**src/rtl/addsub_pkg.sv**
```systemverilog
// Shared definitions for the bit-serial adder/subtractor:
// controller state encoding and the default operand width.
package addsub_pkg;

  typedef enum logic [1:0] {
    IDLE = 2'd0,
    RUN  = 2'd1,
    DONE = 2'd2
  } state_t;

  localparam int WIDTH_DEFAULT = 8;

endpackage

```
**src/rtl/full_adder_1b.sv**
```systemverilog
// One-bit full adder. The serial datapath reuses this single cell every
// RUN cycle, feeding its carry back through a register.
module full_adder_1b (
  input  logic i_a,
  input  logic i_b,
  input  logic i_c,
  output logic o_s,
  output logic o_c
);

  assign o_s = i_a ^ i_b ^ i_c;
  assign o_c = (i_a & i_b) | (i_a & i_c) | (i_b & i_c);

endmodule

```
**src/rtl/serial_addsub.sv**
```systemverilog
// Bit-serial unsigned adder/subtractor, LSB first, one bit per clock.
// Subtraction is A + ~B + 1: B is inverted bit by bit and the carry is
// preloaded with Sub.
// Optional feature: define SERIAL_ADDSUB_SIGNED_EN to add the signed
// overflow output Ovf (carry into MSB XOR carry out of MSB).
module serial_addsub
  import addsub_pkg::*;
#(
  parameter int WIDTH = WIDTH_DEFAULT
) (
  input  logic             clk,
  input  logic             rst_n,
  input  logic             start,
  input  logic             Sub,
  input  logic [WIDTH-1:0] A,
  input  logic [WIDTH-1:0] B,
  output logic             busy,
  output logic             done,
  output logic [WIDTH-1:0] result,
  output logic             Co,
  output logic             valid
`ifdef SERIAL_ADDSUB_SIGNED_EN
  ,
  output logic             Ovf
`endif
);

  // Counter must be able to hold WIDTH itself: RUN walks cnt = 0..WIDTH,
  // with cnt = WIDTH being the wrap-up cycle that hands off to DONE.
  localparam int CNT_W = $clog2(WIDTH + 1);
  localparam logic [CNT_W-1:0] LAST_CNT = CNT_W'(WIDTH);
`ifdef SERIAL_ADDSUB_SIGNED_EN
  localparam logic [CNT_W-1:0] MSB_CNT  = CNT_W'(WIDTH - 1);
`endif

  state_t           r_state;
  logic [WIDTH-1:0] r_a;
  logic [WIDTH-1:0] r_b;
  logic [WIDTH-1:0] r_sum;
  logic             r_sub;
  logic             r_carry;
  logic [CNT_W-1:0] r_cnt;
  logic             r_busy;
  logic             r_done;
  logic [WIDTH-1:0] r_result;
  logic             r_co;
  logic             r_valid;
`ifdef SERIAL_ADDSUB_SIGNED_EN
  logic             r_cmsb;
  logic             r_ovf;
`endif

  logic w_a;
  logic w_b;
  logic w_s;
  logic w_c;

  // Current operand bits; B is conditionally inverted for subtraction.
  assign w_a = r_a[0];
  assign w_b = r_b[0] ^ r_sub;

  full_adder_1b u_fa (
    .i_a (w_a),
    .i_b (w_b),
    .i_c (r_carry),
    .o_s (w_s),
    .o_c (w_c)
  );

  // Controller, operand shifters and registered outputs in one FSM.
  always_ff @(posedge clk or negedge rst_n) begin
    if (!rst_n) begin
      r_state  <= IDLE;
      r_a      <= '0;
      r_b      <= '0;
      r_sum    <= '0;
      r_sub    <= 1'b0;
      r_carry  <= 1'b0;
      r_cnt    <= '0;
      r_busy   <= 1'b0;
      r_done   <= 1'b0;
      r_result <= '0;
      r_co     <= 1'b0;
      r_valid  <= 1'b0;
`ifdef SERIAL_ADDSUB_SIGNED_EN
      r_cmsb   <= 1'b0;
      r_ovf    <= 1'b0;
`endif
    end else begin
      r_done <= 1'b0;
      case (r_state)
        IDLE: begin
          if (start) begin
            r_a     <= A;
            r_b     <= B;
            r_sub   <= Sub;
            r_carry <= Sub;
            r_cnt   <= '0;
            r_busy  <= 1'b1;
            r_state <= RUN;
          end
        end
        RUN: begin
          if (r_cnt == LAST_CNT) begin
            // All bits processed: publish result alongside the done pulse.
            r_result <= r_sum;
            r_co     <= r_carry;
            r_valid  <= ~(r_sub ^ r_carry);
`ifdef SERIAL_ADDSUB_SIGNED_EN
            r_ovf    <= r_cmsb ^ r_carry;
`endif
            r_done   <= 1'b1;
            r_state  <= DONE;
          end else begin
            r_a     <= r_a >> 1;
            r_b     <= r_b >> 1;
            r_sum   <= {w_s, r_sum[WIDTH-1:1]};
            r_carry <= w_c;
            r_cnt   <= r_cnt + 1'b1;
`ifdef SERIAL_ADDSUB_SIGNED_EN
            // Remember the carry entering the MSB for the overflow flag.
            if (r_cnt == MSB_CNT) r_cmsb <= r_carry;
`endif
          end
        end
        DONE: begin
          r_busy  <= 1'b0;
          r_state <= IDLE;
        end
        default: begin
          r_busy  <= 1'b0;
          r_state <= IDLE;
        end
      endcase
    end
  end

  assign busy   = r_busy;
  assign done   = r_done;
  assign result = r_result;
  assign Co     = r_co;
  assign valid  = r_valid;
`ifdef SERIAL_ADDSUB_SIGNED_EN
  assign Ovf    = r_ovf;
`endif

endmodule

```
**config.mk**
```make
export PLATFORM = ihp-sg13g2
export DESIGN_NAME = serial_addsub
export DESIGN_NICKNAME = d
export VERILOG_FILES = /design/src/rtl/addsub_pkg.sv /design/src/rtl/full_adder_1b.sv /design/src/rtl/serial_addsub.sv
export SDC_FILE = /design/constraint.sdc
export NUM_CORES = 1
export LEC_CHECK = 0
export BUFFER_PORTS_ARGS = -buffer_cell sg13g2_buf_2
export CORE_MARGIN = 20
export CORE_UTILIZATION = 50
export DETAILED_ROUTE_END_ITERATION = 8
export HOLD_SLACK_MARGIN = 0.02
export PLACE_DENSITY = 0.77
export SLEW_MARGIN = 20
export SYNTH_ARGS = -nofsm -noshare
export SYNTH_HDL_FRONTEND = slang
export SYNTH_SLANG_ARGS = --single-unit
```
**constraint.sdc**
```tcl
create_clock -name clk -period 1 [get_ports clk]
set_input_delay 0.25 -clock clk [delete_from_list [all_inputs] [get_ports clk]]
set_output_delay 0.25 -clock clk [all_outputs]
set_load 0.01 [all_outputs]
```
==> impl_metrics.json, run 1 <==
{
  "internal-power_mw": 5.20,
  "ys_types": 21,
  "seqPwrFrac_pct": 56.5,
  "dpl.hpwl_microns": 4190,
  "drtAntennaViolNets": 0,
  "cts.sinks": 44,
  "net-switching-power_mw": 1.56,
  "worst_setup_path_end_kind": "flop",
  "multi_input_area_sq_um": 1260,
  "routed_wl_microns": 5580,
  "slowest_delay_ns": 0.21,
  "hold_path.class": "in2reg",
  "synthTopCellsByArea": "dfrbpq_1 (61%), mux2_1 (23%), o21ai_1 (3.6%)",
  "min_from": "B[7]",
  "crit_path_cell_trace": "nor2b_2 -> a21oi_2 -> nand2b_2 -> buf_8 -> mux2_1",
  "drv_fanout": 0,
  "start_util_pct": 53.2,
  "critPathLaunch": "r_cnt[3]",
  "core_sq_um": 6630,
  "track_usage_pct": 5.21,
  "outcome": "completed",
  "p_clk_share_pct": 10.7,
  "cts_root_buf": "buf_4",
  "ctsLongestPathBuffers": 2,
  "synth_top_area_share_pct": 61.1,
  "path_class": "reg2reg",
  "rows": 21,
  "swShare_pct": 23.1,
  "leakage_nw": 185,
  "p_total_mw": 6.76,
  "powerDensity_nw_per_um2": 1650,
  "dieArea_sq_um": 15400,
  "combPwrFrac_pct": 32.7,
  "wl_metal2_microns": 3270,
  "whs_endpoint": "r_b[7]",
  "fmax_ghz": 1.05,
  "rr_worst_depth": 5,
  "yosys.area.top_type": "dfrbpq_1",
  "grt_pass1_wl_microns": 8700,
  "gr-total-overflow": 0,
  "dpl_cell_area_sq_um": 3900,
  "vias_per_cell": 6.02,
  "clk_pin_slew_ns": 0.05,
  "synthCells": 148,
  "holdBufCountCts": 0,
  "cts_buffers": 9,
  "ios": 32,
  "final_cells": 206,
  "antenna_found_initial": 0,
  "drive_gt1_share_pct": 25.7,
  "drv_cap": 0,
  "syn_avg_cell_area_sq_um": 23.8,
  "gp_congestion": 0.482,
  "r2r_setup_slack_ns": 0.04,
  "regArea_sq_um": 2160,
  "stdcell_area_sq_um": 4090,
  "slew_headroom_pct": 90.2,
  "wl_metal4_microns": 38,
  "metal3WireLength_microns": 2260,
  "reg2reg_from": "r_cnt[3]",
  "min_path_cells": 3,
  "cp_top_family": "simple AND/OR/NAND/NOR gates",
  "ir_drop_uv": 8090,
  "diodes": 0,
  "final-setup-viol-count": 0,
  "die_y_microns": 124,
  "slew_viol_final": 0,
  "min_period_over_period_pct": 95.7,
  "nets": 224,
  "worstReg2RegEnd": "r_b[2]",
  "crit_fanout": 8,
  "synth_seq_area_share_pct": 61.1,
  "cts.htree.levels": 3,
  "yosys_register_bits": 44,
  "synth_nets": 168,
  "routedWlPerCell_microns": 27.1,
  "cp_num_buf_inv": 1,
  "cp.arrival_ns": 1.07,
  "fin_setup_tns_ns": 0,
  "worst_pin_slew_ns": 0.245,
  "synthTopCellsByCount": "dfrbpq_1 (44), mux2_1 (44), o21ai_1 (14)",
  "area_growth_pct": 16.1,
  "portBuffers": 31,
  "grt_pass1_vias": 1361,
  "syn_area_sq_um": 3530,
  "cpMaxStageDelayCell": "dfrbpq_1",
  "nFillCells": 335,
  "ys_warn_count": 1,
  "dieWidth_microns": 124,
  "num_vias": 1240,
  "final.setup_skew_ns": 0.00351,
  "period_needed_ns": 0.957,
  "crit_path_start_kind": "flop",
  "dp_cells": 193,
  "drt_iter0_markers": 56,
  "synth-main-ff-cell": "dfrbpq_1",
  "hold_viol": 0,
  "cts_tree": "done",
  "crit_required_ns": 1.11,
  "nWellTaps": 0,
  "drt_pre_antenna_iters": 4,
  "grt_max_degree": 9,
  "clock_latency_ns": 0.23,
  "rsz0062_at_grt": "true",
  "drc_errors": 0
}
-- registers in the layout, indices dropped and copies added, names as in the netlist --
register  cells
Co            1
busy          1
done          1
r_a           8
r_b           8
r_carry       1
r_cnt         4
r_state       2
r_sub         1
r_sum         8
result        8
valid         1
-- kinds of logic (layout without fill, tap and decap cells) --
family,after synthesis,in the layout,share of synthesized area [%]
XOR/XNOR,5,5,2.06
buffers and inverters,13,71,3.60
AO/OA/AOI/OAI,19,19,5.20
multiplexers,44,44,22.6
AND/OR/NAND/NOR,23,23,5.35
flip-flops,44,44,61.1
-- per-layer routing --
layer	GRT usage [%]	up-vias	part of all wire, %
Metal1	-	667	-
Metal5	0	-	0
Metal2	13.9	565	59
Metal3	7.68	8	41
Metal4	0.0605	0	0.68
-- cell usage in the layout (no fill, tap or decap) --
master / count
dfrbpq_1: 43
buf_2: 33
buf_1: 14
o21ai_1: 14
mux2_1: 44
a21oi_2: 1
nor2_1: 4
xor2_1: 2
a21o_1: 1
nand2_1: 9
buf_8: 2
xnor2_1: 3
nor2b_2: 2
and2_1: 1
buf_4: 12
nand2b_2: 2
a21oi_1: 2
a22oi_1: 1
inv_1: 10
nand3_1: 5
dfrbpq_2: 1
-- worst max-delay path by stage --
stage,end,slack [ns],cells after the start
3_5_place_dp,r_sum[1],-0.01,5
3_3_place_gp,r_sum[6],0.02,5
2_1_floorplan,r_a[6],-0.02,7
6_report,r_b[2],0.04,5
4_1_cts,r_b[0],0.002,5
5_1_grt,r_sum[6],-0.005,5
-- through the flow --
stage | utilization, % | setup slack, ns | hold WS [ns]
6_report | 61.7 | 0.0434 | 0.187
5_1_grt | 61.7 | -0.00497 | 0.176
4_1_cts | 61.2 | 0.00170 | 0.180
3_5_place_dp | 58.8 | -0.0109 | 0.283
3_3_place_gp | 58.8 | 0.0174 | 0.280
2_1_floorplan | - | -0.0237 | 0.272
-- repair_timing --
item	4_1_cts	5_1_grt
setup buffers	1	0
resized for setup	1	6
endpoints found under the setup margin	7	27
-- power groups by stage --
stage	Combinational, mW	Clock (mW)	Sequential [mW]
5_1_grt	2.41	0.799	3.89
2_1_floorplan	1.69	0	3.83
3_5_place_dp	2.11	0	3.86
3_3_place_gp	2.06	0	3.84
6_report	2.21	0.724	3.83
4_1_cts	2.15	0.741	3.83
-- worst register-to-register path, delay by kind of cell (launching register included) --
family / cells / stage delay, ns
AO/OA/AOI/OAI: 1 / 0.08
buffers and inverters: 1 / 0.12
multiplexers: 1 / 0.13
AND/OR/NAND/NOR: 2 / 0.30
flip-flops: 1 / 0.21
-- area by class of cell --
class / count / area share (%)
timing repair buffer: 52 / 12.0
clock buffer: 9 / 3.19
sequential: 44 / 52.7
inverter: 6 / 0.798
clock inverter: 4 / 0.532
multi-input combinational: 91 / 30.7
(Power assumes the default switching activity.)
==> run 2, diff against run 1 <==
Settings changed: CELL_PAD_IN_SITES_DETAIL_PLACEMENT set to 1, CELL_PAD_IN_SITES_GLOBAL_PLACEMENT set to 1, CORE_UTILIZATION 50 to 26, CTS_CLUSTER_SIZE set to 8, PLACE_DENSITY 0.77 to unset, PLACE_DENSITY_LB_ADDON set to 0.1.
==> run 2 against run 1 <==
- routed wire length grew 11%
- core utilization shrank 30 points
- combinational power grew 3%
- setup slack gained 0.017 ns
- critical endpoint is now r_b[4]
==> impl_metrics.json, run 2 (synthesized netlist as in run 1, its figures left out) <==
{
  "dieArea_sq_um": 24500,
  "clock_latency_ns": 0.23,
  "worst_setup_path_end_kind": "flop",
  "routed_wl_microns": 6170,
  "min_path_cells": 3,
  "worstReg2RegEnd": "r_b[4]",
  "grt_pass1_wl_microns": 9540,
  "wl_metal4_microns": 6,
  "num_vias": 1237,
  "outcome": "completed",
  "leakage_nw": 570,
  "drt_pre_antenna_iters": 4,
  "drtAntennaViolNets": 0,
  "hold_path.class": "in2reg",
  "cp_num_buf_inv": 2,
  "die_y_microns": 156,
  "period_needed_ns": 0.940,
  "vias_per_cell": 5.81,
  "layout_commonest_cell": "mux2_1",
  "antenna_found_initial": 0,
  "routedWlPerCell_microns": 29.0,
  "slowest_delay_ns": 0.19,
  "wl_metal2_microns": 3290,
  "rsz0062_at_grt": "false",
  "rows": 30,
  "track_usage_pct": 3.67,
  "r2r_setup_slack_ns": 0.06,
  "slew_viol_final": 0,
  "reg2reg_from": "r_state[1]",
  "cts_buffers": 9,
  "multi_input_area_sq_um": 1250,
  "drc_errors": 0,
  "nFillCells": 898,
  "start_util_pct": 26.8,
  "cts_root_buf": "buf_4",
  "fin_setup_tns_ns": 0,
  "gp_congestion": 0.481,
  "ir_drop_uv": 5630,
  "portBuffers": 31,
  "diodes": 0,
  "min_from": "A[7]",
  "clk_pin_slew_ns": 0.05,
  "drv_cap": 0,
  "drive_gt1_share_pct": 28.2,
  "slew_headroom_pct": 93.7,
  "grt_max_degree": 9,
  "whs_endpoint": "r_a[7]",
  "mostFrequentLayoutCells": "mux2_1 (44), dfrbpq_1 (43), buf_2 (38)",
  "cts_tree": "done",
  "drv_fanout": 0,
  "cts.htree.levels": 3,
  "min_period_over_period_pct": 94.0,
  "crit_path_start_kind": "flop",
  "final-setup-viol-count": 0,
  "grt_pass1_vias": 1423,
  "path_class": "reg2reg",
  "metal3WireLength_microns": 2870,
  "cp.arrival_ns": 1.05,
  "hold_viol": 0,
  "cts.sinks": 44,
  "regArea_sq_um": 2160,
  "nWellTaps": 0,
  "nets": 231,
  "gr-total-overflow": 0,
  "crit_required_ns": 1.11,
  "cp_top_family": "multiplexers",
  "rr_worst_depth": 5,
  "cpMaxStageDelayCell": "dfrbpq_2",
  "dpl.hpwl_microns": 4780,
  "ios": 32,
  "powerDensity_nw_per_um2": 1630,
  "final.setup_skew_ns": 0.00636,
  "area_growth_pct": 19.0,
  "worst_pin_slew_ns": 0.158,
  "fmax_ghz": 1.06,
  "dieWidth_microns": 156,
  "p_total_mw": 6.83,
  "ctsLongestPathBuffers": 2,
  "core_sq_um": 13200,
  "drt_iter0_markers": 29,
  "crit_path_cell_trace": "nand2b_1 -> buf_2 -> buf_2 -> mux2_1 -> mux2_1",
  "crit_fanout": 7
}
## run 2: where the power goes
| part | total [mW] | switching (mW) | internal [mW] |
|---|---|---|---|
| clock network | 0.741 | 0.397 | 0.343 |
| logic | 2.28 | 0.888 | 1.39 |
| registers | 3.81 | 0.291 | 3.52 |
## run 2: area by class of cell
type	count	share of cell area, %
Sequential cell	44	51.4
Multi-Input combinational cell	91	29.8
Timing Repair Buffer	59	14.3
Clock buffer	9	3.11
Inverter	6	0.779
Clock inverter	4	0.519
## run 2: worst max path at each step
stage               start        end  depth (start not counted)
2_1_floorplan  r_state[1]     r_a[6]                          7
3_3_place_gp     r_cnt[3]     r_b[4]                          5
3_5_place_dp     r_cnt[3]     r_b[1]                          5
4_1_cts          r_cnt[3]  result[0]                          4
5_1_grt        r_state[0]   r_sum[5]                          5
6_report       r_state[1]     r_b[4]                          5
## run 2: timing repair
item | 4_1_cts | 5_1_grt
hold buffers | 0 | 0
hold endpoints to repair | 0 | 0
pin swaps | 1 | 1
endpoints found under the setup margin | 15 | 34
resized for setup | 0 | 4
setup buffers | 1 | 1
## run 2: per-stage QoR
step / hold slack [ns] / setup slack, ns / util, % / std cells / instance area [sq um]
floorplan: 0.272 / -0.0237 / - / 148 / 3560
global placement: 0.278 / 0.0313 / 30.4 / 198 / 4000
detailed placement: 0.290 / 0.0230 / 30.4 / 198 / 4000
CTS: 0.175 / 0.00500 / 31.6 / 212 / 4160
global route: 0.164 / 0.00241 / 31.8 / 213 / 4190
finish: 0.183 / 0.0603 / 31.8 / 213 / 4190
## run 2: worst min-delay path, stage by stage
cell     delay, ns
buf_2         0.06
nand2_1       0.03
o21ai_1       0.04
## run 2: per-layer routing
layer | part of all wire, % | vias up | track usage (%)
Metal2 | 53 | 555 | 8.85
Metal4 | 0.097 | 0 | 0
Metal3 | 47 | 2 | 6.14
Metal1 | - | 680 | -
Metal5 | 0 | - | 0
==> run 3, diff against run 2 <==
Settings changed: PLACE_DENSITY_LB_ADDON 0.1 to 0.25.
==> run 3 against run 2 <==
- combinational power about the same
- hold slack worse by 0.0031 ns
- via count down 1.9%
- global-route usage down 0.19 points
- maximum frequency down 0.65%
- die area unchanged
- sequential power about the same
- routed wire length down 3.1%
- clock power down 3.2%
- highest routed layer unchanged
==> impl_metrics.json, run 3 (synthesized netlist as in run 1, its figures left out) <==
{
  "dpl.hpwl_microns": 4690,
  "cts.htree.levels": 3,
  "post-route-util_pct": 31.3,
  "drc_errors": 0,
  "core_sq_um": 13200,
  "fmax_ghz": 1.06,
  "hold_path.class": "in2reg",
  "drt_iter0_markers": 25,
  "path_class": "reg2reg",
  "rr_worst_depth": 7,
  "holdWs_ns": 0.180,
  "portBuffers": 31,
  "min_from": "B[7]",
  "slew_viol_final": 0,
  "nets": 226,
  "gr-total-overflow": 0,
  "drt_pre_antenna_iters": 4,
  "drive_gt1_share_pct": 27.4,
  "clock_latency_ns": 0.23,
  "start_util_pct": 26.8,
  "crit_path_start_kind": "flop",
  "grt_pass1_vias": 1363,
  "track_usage_pct": 3.49,
  "r2r_setup_slack_ns": 0.05,
  "final-setup-viol-count": 0,
  "drv_cap": 0,
  "grt_pass1_wl_microns": 9100,
  "fin_setup_tns_ns": 0,
  "whs_endpoint": "r_b[7]",
  "final.setup_skew_ns": 0.00434,
  "crit_required_ns": 1.10,
  "diodes": 0,
  "cts_root_buf": "buf_4",
  "num_vias": 1213,
  "cp.arrival_ns": 1.05,
  "reg2reg_from": "r_state[1]",
  "dp_cells": 193,
  "drv_fanout": 0,
  "dieWidth_microns": 156,
  "grt_max_degree": 9,
  "nWellTaps": 0,
  "min_path_cells": 3,
  "cts_tree": "done",
  "clk_pin_slew_ns": 0.04,
  "ios": 32,
  "routedWlPerCell_microns": 28.8,
  "rsz0062_at_grt": "false",
  "layout_commonest_cell": "mux2_1",
  "ir_drop_uv": 9610,
  "period_needed_ns": 0.946,
  "antenna_found_initial": 0,
  "crit_fanout": 7,
  "rows": 30,
  "worst_pin_slew_ns": 0.224,
  "dieArea_sq_um": 24500,
  "worst_setup_path_end_kind": "flop",
  "slew_headroom_pct": 91.1,
  "dpl_worst_slack_ns": 0.00661,
  "drtAntennaViolNets": 0,
  "routed_wl_microns": 5980,
  "final_cells": 208,
  "vias_per_cell": 5.83,
  "hold_viol": 0,
  "cts.sinks": 44,
  "ctsLongestPathBuffers": 2,
  "leakage_nw": 573,
  "min_period_over_period_pct": 94.6,
  "die_y_microns": 156,
  "cts_buffers": 9,
  "holdBufCountCts": 0,
  "powerDensity_nw_per_um2": 1650,
  "area_growth_pct": 17.1,
  "mostFrequentLayoutCells": "mux2_1 (44), dfrbpq_1 (42), buf_2 (33)",
  "gp_congestion": 0.486,
  "worstReg2RegEnd": "r_cnt[2]",
  "fin_ws_ns": 0.0541,
  "outcome": "completed"
}
==> run 3: area by class of cell <==
class / instances / area [sq um]
clock buffer: 9 / 131
clock inverter: 4 / 21.8
fill: 909 / 9040
inverter: 6 / 32.7
multi-input combinational: 91 / 1260
sequential: 44 / 2160
timing repair buffer: 54 / 521
==> run 3: how the worst max path moves through the flow <==
| stage | cells past startpoint | endpoint | startpoint | slack [ns] |
|---|---|---|---|---|
| 2_1_floorplan | 7 | r_a[6] | r_state[1] | -0.02 |
| 3_3_place_gp | 5 | r_a[0] | r_state[1] | 0.03 |
| 3_5_place_dp | 5 | r_b[6] | r_cnt[3] | 0.007 |
| 4_1_cts | 5 | r_b[6] | r_cnt[3] | 0.003 |
| 5_1_grt | 7 | r_cnt[2] | r_state[1] | 0.003 |
| 6_report | 7 | r_cnt[2] | r_state[1] | 0.05 |
==> run 3: per-layer routing <==
| layer | vias up | track usage [%] | wire length [microns] |
|---|---|---|---|
| Metal4 | 0 | 0 | 69 |
| Metal5 | - | 0 | 0 |
| Metal2 | 534 | 7.90 | 3090 |
| Metal3 | 10 | 6.21 | 2820 |
| Metal1 | 669 | - | - |
==> run 3: what timing repair did <==
item                       CTS  global route
hold endpoints to repair     0             0
pin swaps                    0             1
setup buffers                0             2
setup endpoints to repair    3            31
resized for setup            2             8
==> run 3: critical path, stage by stage (launching register included) <==
cell and delay (ns):
dfrbpq_2 0.20, nand2b_2 0.12, buf_2 0.11, buf_8 0.09
buf_1 0.10, a21oi_2 0.07, o21ai_1 0.07, o21ai_1 0.05
==> run 3: report_power, final <==
group	total [mW]	switching (mW)	internal [mW]
sequential	3.83	0.302	3.52
combinational	2.27	0.887	1.38
clock	0.717	0.374	0.342
==> run 3: through the flow <==
step,area (sq um),power [mW]
final,4130,6.81
after global routing,4130,7.17
after CTS,4080,6.85
after detailed placement,3920,6.09
after global placement,3920,6.01
after floorplan,3560,5.52
